<file path="src/rtl/mips_define.sv">
// Shared pipeline definitions: stage indices/masks and hazard FSM encodings.
package mips_define;

    localparam int unsigned NUM_STG = 5;

    localparam int unsigned STG_IF  = 0;
    localparam int unsigned STG_ID  = 1;
    localparam int unsigned STG_EXE = 2;
    localparam int unsigned STG_MEM = 3;
    localparam int unsigned STG_WB  = 4;

    localparam logic [NUM_STG-1:0] M_IF  = NUM_STG'(1) << STG_IF;
    localparam logic [NUM_STG-1:0] M_ID  = NUM_STG'(1) << STG_ID;
    localparam logic [NUM_STG-1:0] M_EXE = NUM_STG'(1) << STG_EXE;
    localparam logic [NUM_STG-1:0] M_MEM = NUM_STG'(1) << STG_MEM;
    localparam logic [NUM_STG-1:0] M_WB  = NUM_STG'(1) << STG_WB;

    typedef enum logic [1:0] {
        HS_RUN   = 2'd0,
        HS_LWAIT = 2'd1,
        HS_MWAIT = 2'd2,
        HS_HALT  = 2'd3
    } hz_state_t;

endpackage

</file>
<file path="src/rtl/fwd_select.sv">
// Per-operand forwarding source search: nearest matching producer wins.
module fwd_select #(
    parameter int unsigned AW         = 5,
    parameter int unsigned FWD_STAGES = 3,
    parameter int unsigned LOAD_FWD   = 1
) (
    input  logic [AW-1:0]                      addr,
    input  logic                               used,
    input  logic [FWD_STAGES-1:0]              prod_wen,
    input  logic [FWD_STAGES*AW-1:0]           prod_waddr,
    input  logic [FWD_STAGES-1:0]              prod_load,
    output logic [$clog2(FWD_STAGES+1)-1:0]    fwd,
    output logic                               lmd,
    output logic                               not_ready
);

    localparam int unsigned FW = $clog2(FWD_STAGES + 1);

    // Operand participates only when read and not the hardwired-zero register.
    logic active;
    assign active = used && (addr != '0);

    // Priority chain built from the farthest producer inward so index 0 lands last.
    logic [FW-1:0] code_ch [FWD_STAGES+1];
    logic          lmd_ch  [FWD_STAGES+1];
    logic          nr_ch   [FWD_STAGES+1];

    assign code_ch[FWD_STAGES] = '0;
    assign lmd_ch[FWD_STAGES]  = 1'b0;
    assign nr_ch[FWD_STAGES]   = 1'b0;

    for (genvar k = 0; k < int'(FWD_STAGES); k++) begin : g_prod
        localparam bit EARLY = (unsigned'(k) < LOAD_FWD);
        logic hit;
        assign hit        = prod_wen[k] && (prod_waddr[k*AW +: AW] == addr);
        assign code_ch[k] = hit ? FW'(k + 1) : code_ch[k+1];
        assign lmd_ch[k]  = hit ? prod_load[k] : lmd_ch[k+1];
        assign nr_ch[k]   = hit ? (prod_load[k] && EARLY) : nr_ch[k+1];
    end

    assign fwd       = active ? code_ch[0] : '0;
    assign lmd       = active && lmd_ch[0];
    assign not_ready = active && nr_ch[0];

endmodule

</file>
<file path="src/rtl/pipe_hazard_ctrl.sv">
// Hazard, forwarding and stall controller for the 5-stage pipeline.
module pipe_hazard_ctrl
    import mips_define::*;
#(
    parameter int unsigned AW          = 5,
    parameter int unsigned FWD_STAGES  = 3,
    parameter int unsigned LOAD_FWD    = 1,
    parameter int unsigned MEM_TIMEOUT = 255,
    parameter int unsigned CNT_W       = 16
) (
    input  logic                                clk,
    input  logic                                rst,
    input  logic                                debug_en,
    input  logic                                debug_step,
    input  logic [AW-1:0]                       rs_addr,
    input  logic [AW-1:0]                       rt_addr,
    input  logic                                rs_used,
    input  logic                                rt_used,
    input  logic                                is_store,
    input  logic [FWD_STAGES-1:0]               prod_wen,
    input  logic [FWD_STAGES*AW-1:0]            prod_waddr,
    input  logic [FWD_STAGES-1:0]               prod_load,
    input  logic                                irq_flush,
    input  logic                                inst_stall,
    input  logic                                mem_stall,
    output logic [$clog2(FWD_STAGES+1)-1:0]     fwd_a,
    output logic [$clog2(FWD_STAGES+1)-1:0]     fwd_b,
    output logic                                fwd_a_lmd,
    output logic                                fwd_b_lmd,
    output logic                                mem_fwd_m,
    output logic [NUM_STG-1:0]                  stage_en,
    output logic [NUM_STG-1:0]                  stage_rst,
    output logic                                mem_timeout,
    output logic [CNT_W-1:0]                    cnt_load,
    output logic [CNT_W-1:0]                    cnt_mem
);

    localparam int unsigned FW  = $clog2(FWD_STAGES + 1);
    localparam int unsigned WDW = $clog2(MEM_TIMEOUT + 1);

    hz_state_t      state;
    hz_state_t      next_state;
    logic [WDW-1:0] wd;
    logic [WDW-1:0] wd_next;
    logic           step_q;

    logic a_nr;
    logic b_nr;
    logic store_fwd;
    logic load_stall;
    logic step_edge;
    logic dbg_hold;
    logic mem_win;

    fwd_select #(
        .AW         (AW),
        .FWD_STAGES (FWD_STAGES),
        .LOAD_FWD   (LOAD_FWD)
    ) u_fwd_a (
        .addr       (rs_addr),
        .used       (rs_used),
        .prod_wen   (prod_wen),
        .prod_waddr (prod_waddr),
        .prod_load  (prod_load),
        .fwd        (fwd_a),
        .lmd        (fwd_a_lmd),
        .not_ready  (a_nr)
    );

    fwd_select #(
        .AW         (AW),
        .FWD_STAGES (FWD_STAGES),
        .LOAD_FWD   (LOAD_FWD)
    ) u_fwd_b (
        .addr       (rt_addr),
        .used       (rt_used),
        .prod_wen   (prod_wen),
        .prod_waddr (prod_waddr),
        .prod_load  (prod_load),
        .fwd        (fwd_b),
        .lmd        (fwd_b_lmd),
        .not_ready  (b_nr)
    );

    // Store data from a load one stage ahead is picked up in MEM instead of stalling.
    assign store_fwd  = b_nr && is_store && (fwd_b == FW'(LOAD_FWD));
    assign mem_fwd_m  = store_fwd;
    assign load_stall = a_nr || (b_nr && !store_fwd);

    assign step_edge  = debug_step && !step_q;
    assign dbg_hold   = debug_en && !step_edge;
    assign mem_win    = mem_stall && !load_stall && !irq_flush && !inst_stall;

    // Per-stage enable/bubble selection, highest-priority cause only.
    always_comb begin
        stage_en  = '1;
        stage_rst = '0;
        if (rst) begin
            stage_rst = '1;
        end else if (dbg_hold) begin
            stage_en = '0;
        end else if (load_stall) begin
            stage_en  = ~(M_IF | M_ID);
            stage_rst = M_EXE;
        end else if (irq_flush) begin
            stage_rst = M_ID;
        end else if (inst_stall) begin
            stage_en  = ~(M_IF | M_ID);
            stage_rst = M_EXE;
        end else if (mem_stall) begin
            stage_en  = M_WB;
            stage_rst = M_WB;
        end
    end

    // Next stall state and consecutive memory-wait count.
    always_comb begin
        next_state = HS_RUN;
        wd_next    = '0;
        if (dbg_hold) begin
            next_state = HS_HALT;
        end else if (mem_win) begin
            next_state = HS_MWAIT;
        end else if (load_stall) begin
            next_state = HS_LWAIT;
        end
        if (next_state == HS_MWAIT) begin
            wd_next = (state == HS_MWAIT) ? wd : '0;
            if (wd_next < WDW'(MEM_TIMEOUT)) begin
                wd_next = wd_next + WDW'(1);
            end
        end
    end

    // State, saturating counters, sticky watchdog and step-edge history.
    always_ff @(posedge clk) begin
        if (rst) begin
            state       <= HS_RUN;
            cnt_load    <= '0;
            cnt_mem     <= '0;
            wd          <= '0;
            mem_timeout <= 1'b0;
            step_q      <= 1'b0;
        end else begin
            state  <= next_state;
            step_q <= debug_step;
            wd     <= wd_next;
            if ((next_state == HS_LWAIT) && (cnt_load != '1)) begin
                cnt_load <= cnt_load + CNT_W'(1);
            end
            if ((next_state == HS_MWAIT) && (cnt_mem != '1)) begin
                cnt_mem <= cnt_mem + CNT_W'(1);
            end
            if (wd_next >= WDW'(MEM_TIMEOUT)) begin
                mem_timeout <= 1'b1;
            end
        end
    end

endmodule

</file>
<file path="config.mk">
export PLATFORM = asap7
export DESIGN_NAME = pipe_hazard_ctrl
export DESIGN_NICKNAME = d
export VERILOG_FILES = /design/src/rtl/mips_define.sv /design/src/rtl/fwd_select.sv /design/src/rtl/pipe_hazard_ctrl.sv
export SDC_FILE = /design/constraint.sdc
export NUM_CORES = 1
export LEC_CHECK = 0
export BUFFER_PORTS_ARGS = -buffer_cell BUFx2_ASAP7_75t_R
export CAP_MARGIN = 0
export CORE_UTILIZATION = 54
export CORNER = BC
export DETAILED_ROUTE_END_ITERATION = 8
export PLACE_DENSITY = 0.82
export SYNTH_ARGS = -nofsm -noshare
export SYNTH_HDL_FRONTEND = slang
export SYNTH_HIERARCHICAL = 1
export SYNTH_MINIMUM_KEEP_SIZE = 0
export SYNTH_SLANG_ARGS = --single-unit
</file>
<file path="constraint.sdc">
# times in ps, capacitances in fF
create_clock -name clk -period 490 [get_ports clk]
set_clock_uncertainty 10 [all_clocks]
set_input_delay 98 -clock clk [delete_from_list [all_inputs] [get_ports clk]]
set_output_delay 98 -clock clk [all_outputs]
set_load 5 [all_outputs]
</file>
==> impl_metrics.ini, run 1 <==
[status]
status = finished, final reports clean

[placed_design]
post-place-cells = 486
dp_hpwl_um = 702
io_buffers = 90
place_area_um2 = 49.7
post-place-ws_ps = 34.9
place_congestion = 0.538

[floorplanning]
rows = 32
start_util = 0.555
dieHeight_um = 10.8
fp.dieArea_um2 = 117
die_w_um = 10.8
fp.coreArea_um2 = 75.6
io_pins = 91

[timing]
slew_headroom = 0.698
rsz0062_at_grt = false
finalCritPeriodShare = 0.931
setup_viol = 0
hold_viol = 0
max_freq_mhz = 2190
worst_pin_slew_ps = 96.5
period_needed_ps = 456
fin_setup_tns_ps = 0
maxSlewViolCount = 0
worst_hold_slack_ps = 29.7
setup_ws_ps = 33.8

[setup_path]
worstPathBufferInverterCount = 4
cpLargestDelayFamily = compound AO/OA/AOI/OAI gates
crit_arrival_ps = 348
cp-end-kind = primary output
reg2reg_to = cnt_mem[8]
path_cells = BUFx2, XNOR2x1, OA211x2, AND4x2, INVx2, OA211x2, OA31x2, OR4x1, NOR2x1, AO21x1, INVx1, BUFx2
max_stage_delay_ps = 32
cp-start-kind = primary input
required_ps = 382
cp_max_fo = 8
rr_worst_depth = 6
cp_slowest_cell = OR4x1
rrSetupSlack_ps = 247
r2r-start = cnt_mem[8]
worstSetupPathType = in2out
critPathLaunch = rt_addr[2]

[global_routing]
grt_overflow = 0
grt_first_pass_wirelength_um = 1370
first_global_vias = 3273
grt_usage = 0.0913
grt_max_degree = 19

[clocking]
cts.sinks = 44
clock_latency_ps = 41
clk_pin_slew_ps = 31
cts_buffers = 5
ctsHoldBuffers = 0
cts_resized = 0
cts_root_buf = BUFx2
clockBufferDepth = 2
post_cts.repair.setup_buffers = 0
htreeDepth = 2
cts_tree = built

[route]
wl_um = 838
firstDrtPassIters = 3
via_per_inst = 6.58
route.vias.total = 3249
drt_iter0_drc = 79
wl_per_cell_um = 1.70
postRouteAntennaNets = 0
drc = 0

[pwr]
p_switching_mw = 0.0700
power_mw = 0.263
netSwitchingFraction = 0.266
comb_power_share = 0.195
peakVddDrop_uv = 1430
p_per_area_nw_per_um2 = 5220
leakagePower_nw = 33.6
clockPowerShare = 0.289
seq_power_share = 0.517
p_int_mw = 0.193

[synthesis]
synth_top_cells_by_area = DFFHQNx1, XNOR2x2, INVx1
synth_top_area_share = 0.306
yosys_warnings = 34
synth_seq_cells = 44
ys_seq_area_frac = 0.306
syn_inst = 340
syn_nets = 381
syn_area_um2 = 41.9
synthDistinctLibCells = 37
synth-async-reset-ratio = 0
syn_avg_cell_area_um2 = 0.123
synth_area_leader_cell = DFFHQNx1
synth_flop_cell = DFFHQNx1

[cells_and_area]
area_growth_pct = 20.3
layout_commonest_cell = BUFx2
final_util = 0.668
final_cell_mix = BUFx2, INVx1, DFFHQNx1
layout-drive-gt1-share = 0.472
n_antenna_cell = 0
finish.net_count = 470
fin_cells = 494
final_cell_area_um2 = 50.5

[hold_path]
holdCritPathClass = reg2reg
hp-start = cnt_mem[11]
holdPathEnd = cnt_mem[11]
holdPathStages = 1

[flow_run]
maxCapViolCount = 0
## per-layer routing
| layer | global-route usage | up-vias | routed length [um] |
|---|---|---|---|
| M4 | 0.0431 | 58 | 89 |
| M3 | 0.190 | 189 | 402 |
| M6 | 0 | 0 | 0 |
| M7 | 0 | - | 0 |
| M1 | - | 1320 | - |
| M2 | 0.175 | 1682 | 295 |
| M5 | 0.0363 | 0 | 51 |
## worst register-to-register path, stage delays in order, from the launching register on
cell and delay, ps:
DFFHQNx1 50, OR5x1 45, OR4x2 43, NOR3x2 17, OR3x2 31, OR3x4 25, AND3x1 17
## synthesized netlist by cell type (2+ instances only)
library cell and count:
OR4x1 11, NAND2x1 16, AOI21x1 7, OR3x4 2
BUFx2 8, DFFHQNx1 44, XOR2x2 5, AND2x2 22
INVx1 52, NOR2x1 9, AND3x1 24, OR3x1 16
OR5x1 3, OAI21x1 9, OA221x2 2, NOR3x1 5
OA21x2 12, XNOR2x1 2, AO21x1 16, AND5x1 2
OA211x2 8, OR4x2 4, INVx2 2, XNOR2x2 29
AOI211x1 2, AND4x1 7, OR2x2 8, AND4x2 4
## registers in the layout, indices dropped and copies added, names as in the netlist
register,count
cnt_load,16
mem_timeout,1
state,2
cnt_mem,16
wd,8
step_q,1
## area by class of cell
| type | count | area (um2) |
|---|---|---|
| Multi-Input combinational cell | 232 | 25.9 |
| Fill cell | 422 | 25.1 |
| Sequential cell | 44 | 12.8 |
| Timing Repair Buffer | 92 | 6.74 |
| Inverter | 54 | 2.39 |
| Tap cell | 64 | 1.87 |
| Clock buffer | 7 | 0.671 |
| Clock inverter | 1 | 0.0729 |
## power by group through the flow
| stage | registers, mW | logic (mW) | clock network, mW |
|---|---|---|---|
| 2_1_floorplan | 0.141 | 0.0349 | 0 |
| 3_3_place_gp | 0.141 | 0.0509 | 0 |
| 3_5_place_dp | 0.141 | 0.0512 | 0 |
| 4_1_cts | 0.136 | 0.0513 | 0.0772 |
| 5_1_grt | 0.136 | 0.0531 | 0.0805 |
| 6_report | 0.136 | 0.0512 | 0.0760 |
## worst max path at each step
stage | end | depth (start not counted) | slack [ps]
after floorplan | stage_en[1] | 12 | 26
after global placement | stage_en[3] | 12 | 39
final | stage_en[2] | 12 | 34
after detailed placement | stage_en[2] | 12 | 35
after global routing | stage_en[2] | 12 | 27
after CTS | stage_en[2] | 12 | 35
## kinds of logic after synthesis
family | after synthesis | synth area share
flops | 44 | 0.306
xor+xnor | 36 | 0.138
simple gates | 138 | 0.322
compound gates | 58 | 0.157
buf+inv | 64 | 0.0765
(Power assumes the default switching activity.)
==> inputs of run 2 (changes only) <==
- SETUP_SLACK_MARGIN: not set -> 50.0
==> run 2 against run 1 <==
Worst setup slack improved by 20 ps. Cell count grew 1.2%. Fmax is 4.7% higher. Sequential share of layout area down 0.51 points. Critical path depth increased by 1. Non-clock buffer count is 6 higher. Flip-flop and latch count did not move. Core utilization rose by 1.4 points. Critical path type unchanged. Critical endpoint is now stage_en[3]. Largest cell class unchanged. Highest routed layer unchanged.
==> impl_metrics.ini, run 2 (synthesis results as in run 1) <==
[cells_and_area]
top_regs = cnt_load (16), cnt_mem (16), wd (8)
layout_commonest_cell = BUFx2
fillerInstances = 426
finish.net_count = 476
fin_cells = 500
final_util = 0.681
multi_input_area_um2 = 26.2
final_cell_area_um2 = 51.5
layout-drive-gt1-share = 0.491
n_antenna_cell = 0
area_growth_pct = 22.8
regArea_um2 = 12.8
final_cell_mix = BUFx2, INVx1, DFFHQNx1

[floorplanning]
fp.dieArea_um2 = 117
io_pins = 91
dieHeight_um = 10.8
fp.coreArea_um2 = 75.6
start_util = 0.555
die_w_um = 10.8
rows = 32

[global_routing]
grt_max_degree = 20
grt_usage = 0.0898
grt_overflow = 0
grt_first_pass_wirelength_um = 1370
first_global_vias = 3266

[route]
via_per_inst = 6.54
route.vias.total = 3268
firstDrtPassIters = 3
postRouteAntennaNets = 0
drt_iter0_drc = 66
wl_um = 839
drc = 0
wl_per_cell_um = 1.68

[pwr]
seq_power_share = 0.510
netSwitchingFraction = 0.268
comb_power_share = 0.201
p_per_area_nw_per_um2 = 5180
peakVddDrop_uv = 2040
clockPowerShare = 0.288
p_int_mw = 0.195
leakagePower_nw = 35.2
power_mw = 0.267
p_switching_mw = 0.0713

[timing]
fin_setup_tns_ps = 0
rsz0062_at_grt = false
slew_headroom = 0.689
period_needed_ps = 436
max_freq_mhz = 2290
setup_viol = 0
maxSlewViolCount = 0
worst_hold_slack_ps = 29.7
setup_ws_ps = 54.0
hold_viol = 0
worst_pin_slew_ps = 99.7
finalCritPeriodShare = 0.890

[setup_path]
cp_slowest_cell = OR4x1
worstPathBufferInverterCount = 4
cp-start-kind = primary input
path_common_cell = AO21x1
required_ps = 382
crit_arrival_ps = 328
cpLargestDelayFamily = simple AND/OR/NAND/NOR gates
max_stage_delay_ps = 36
cp-end-kind = primary output
path_cells = BUFx3, XNOR2x2, OA211x2, AND4x2, AO21x1, AND2x4, INVx1, OA31x2, OR4x1, NOR2x2, AO21x1, INVx2, BUFx6f
cp_max_fo = 4
worstSetupPathType = in2out

[flow_run]
maxCapViolCount = 0

[placed_design]
post-place-ws_ps = 41.6
place_congestion = 0.540
post-place-cells = 486
io_buffers = 90
dp_hpwl_um = 696
place_area_um2 = 50.0

[clocking]
clock_latency_ps = 41
htreeDepth = 2
clockBufferDepth = 2
cts.sinks = 44
cts_tree = built
clk_pin_slew_ps = 31
cts_root_buf = BUFx2
cts_buffers = 5

[status]
status = finished, final reports clean

[hold_path]
holdCritPathClass = reg2reg
## run 2: power groups by stage
stage / Clock [mW] / Combinational, mW / Sequential (mW)
2_1_floorplan: 0 / 0.0362 / 0.141
3_5_place_dp: 0 / 0.0519 / 0.141
5_1_grt: 0.0810 / 0.0557 / 0.136
4_1_cts: 0.0770 / 0.0522 / 0.136
6_report: 0.0769 / 0.0537 / 0.136
3_3_place_gp: 0 / 0.0516 / 0.141
## run 2: area by class of cell
| type | instances | area share |
|---|---|---|
| well taps | 64 | 0.0362 |
| clock inverters | 1 | 0.00142 |
| inverters | 54 | 0.0467 |
| multi-input cells | 232 | 0.508 |
| flip-flops and latches | 44 | 0.249 |
| clock buffers | 7 | 0.0130 |
| repair buffers | 98 | 0.146 |
## run 2: what timing repair did
item / CTS / global route
setup buffers: 2 / 4
resized for setup: 1 / 11
hold buffers: 0 / 0
pin swaps: 1 / 4
endpoints found under the setup margin: 5 / 5
## run 2: worst paths after layout
kind          startpoint          end  cells after the start  slack (ps)
max           rt_addr[0]  stage_en[3]                     13          54
min          cnt_mem[11]  cnt_mem[11]                      1          30
max reg2reg   cnt_mem[8]   cnt_mem[9]                      6         242
min reg2reg  cnt_mem[11]  cnt_mem[11]                      1          30
## run 2: layer usage
metal,up-vias,track usage,wire length (um)
M2,1683,0.181,301
M6,0,0,0
M5,0,0.0344,52
M1,1333,-,-
M3,195,0.184,402
M4,57,0.0378,83
M7,-,0,0
==> inputs of run 3 (changes only) <==
- clock period: 490 -> 430 ps (I/O delays scaled with it)
==> run 3 against run 2 <==
Critical path depth shrank 1. Global-route usage up 0.58 points. Non-clock buffer count up 5. Core utilization increased by 2.0 points. Register-to-register slack lost 71 ps. Flip-flop and latch count stayed put. Cell count grew 1.0%. First-iteration DRC count is 3.0% higher. Critical endpoint is now stage_en[2]. Largest power group unchanged.
==> impl_metrics.ini, run 3 (synthesis results as in run 1) <==
[cells_and_area]
fillerInstances = 394
n_antenna_cell = 0
top_regs = cnt_load (16), cnt_mem (16), wd (8)
layout-drive-gt1-share = 0.499
fin_cells = 505
finish.net_count = 481
final_cell_mix = BUFx2, INVx1, DFFHQNx1
layout_commonest_cell = BUFx2
final_cell_area_um2 = 53.0
area_growth_pct = 26.5

[global_routing]
first_global_vias = 3387
grt_use_m2 = 0.191
grt_use_m3 = 0.193
grt_overflow = 0
m4_usage = 0.0414
grt_max_degree = 20
grt_first_pass_wirelength_um = 1440
grt_usage = 0.0955
grt_most_used_layer = M3

[timing]
max_freq_mhz = 2450
slew_headroom = 0.769
maxSlewViolCount = 0
period_needed_ps = 408
setup_viol = 0
fin_setup_tns_ps = 0
rsz0062_at_grt = true
hold_viol = 0
finalCritPeriodShare = 0.949
worst_pin_slew_ps = 74.1

[pwr]
clockPowerShare = 0.331
p_per_area_nw_per_um2 = 6220
p_int_mw = 0.241
netSwitchingFraction = 0.269
peakVddDrop_uv = 2010
p_switching_mw = 0.0887
comb_power_share = 0.199
leakagePower_nw = 37.1
seq_power_share = 0.470

[setup_path]
cpLargestDelayFamily = compound AO/OA/AOI/OAI gates
crit_end = stage_en[2]
cp-end-kind = primary output
critPathLaunch = rt_addr[2]
worstPathBufferInverterCount = 4
max_stage_delay_ps = 36
crit_arrival_ps = 312
rrSetupSlack_ps = 170
cp.depth = 12
path_cells = BUFx12f, XNOR2x1, OA211x2, AND4x2, INVx2, OA211x2, OA31x2, OR4x1, NOR2x2, AO21x1, INVx2, BUFx6f
cp_max_fo = 4
r2r-start = step_q
worstSetupPathType = in2out
cp-start-kind = primary input
reg2reg_to = cnt_mem[8]
rr_worst_depth = 9
cp_slowest_cell = OR4x1
required_ps = 334

[hold_path]
hp-start = cnt_mem[11]
holdCritPathClass = reg2reg

[placed_design]
post-place-cells = 488
io_buffers = 90
place_area_um2 = 50.2
dp_hpwl_um = 701
place_congestion = 0.530

[clocking]
clockBufferDepth = 2
cts.sinks = 44
cts_root_buf = BUFx2
htreeDepth = 2
ctsHoldBuffers = 0
clk_pin_slew_ps = 35
cts_buffers = 5
cts_tree = built
clock_latency_ps = 43

[status]
status = finished, final reports clean

[route]
route.vias.total = 3304
wl_m3_um = 427
wl_per_cell_um = 1.75
drc = 0
firstDrtPassIters = 4
wl_m4_um = 97
via_per_inst = 6.54
postRouteAntennaNets = 0
drt_iter0_drc = 68
wl_um = 886
detail_route.wirelength.m2_um = 305

[floorplanning]
fp.coreArea_um2 = 75.6
start_util = 0.555
fp.dieArea_um2 = 117
die_w_um = 10.8
rows = 32
dieHeight_um = 10.8
io_pins = 91

[flow_run]
maxCapViolCount = 0
run 3: worst min-delay path by stage:
stage,depth (start not counted),end,slack [ps]
after floorplan,1,cnt_mem[11],27
after global placement,1,cnt_mem[11],29
after detailed placement,1,cnt_mem[11],30
after CTS,1,cnt_mem[11],32
after global routing,1,cnt_mem[11],33
final,1,cnt_mem[11],31
run 3: metrics by stage:
stage,worst slack [ps],power (mW),util,hold slack (ps)
6_report,22.1,0.330,0.702,31.2
3_3_place_gp,15.5,0.220,0.664,28.7
2_1_floorplan,13.1,0.202,-,27.5
5_1_grt,16.5,0.337,0.702,32.8
3_5_place_dp,14.4,0.220,0.664,30.1
4_1_cts,23.5,0.329,0.697,31.5
run 3: repair_timing:
item,in CTS,in global routing
pin swaps,12,8
setup buffers,5,4
setup endpoints to repair,7,7
resized for setup,35,0
run 3: worst register-to-register path: stages (launching register included):
cell and delay, ps:
DFFHQNx1 43, NAND2x1 12, AND2x2 23, OR4x1 35
BUFx3 19, BUFx3 13, BUFx3 15, OR3x2 39
OR3x4 38, AND3x1 13
run 3: layout make-up:
class	count	area [um2]	area share
Multi-Input combinational cell	232	26.2	0.493
Clock buffer	6	0.802	0.0151
Timing Repair Buffer	103	8.78	0.165
Clock inverter	2	0.190	0.00357
Inverter	54	2.42	0.0456
Tap cell	64	1.87	0.0352
Sequential cell	44	12.8	0.242
run 3: power by group through the flow:
stage	logic [mW]	registers [mW]	clock network, mW
5_1_grt	0.0679	0.155	0.114
3_5_place_dp	0.0593	0.161	0
3_3_place_gp	0.0589	0.161	0
2_1_floorplan	0.0413	0.161	0
4_1_cts	0.0651	0.155	0.109
6_report	0.0657	0.155	0.109
run 3: routing by layer:
metal | up-vias | part of all wire
M6 | 0 | 0
M2 | 1724 | 0.34
M3 | 185 | 0.48
M4 | 53 | 0.11
M1 | 1342 | -
M7 | - | 0
M5 | 0 | 0.062
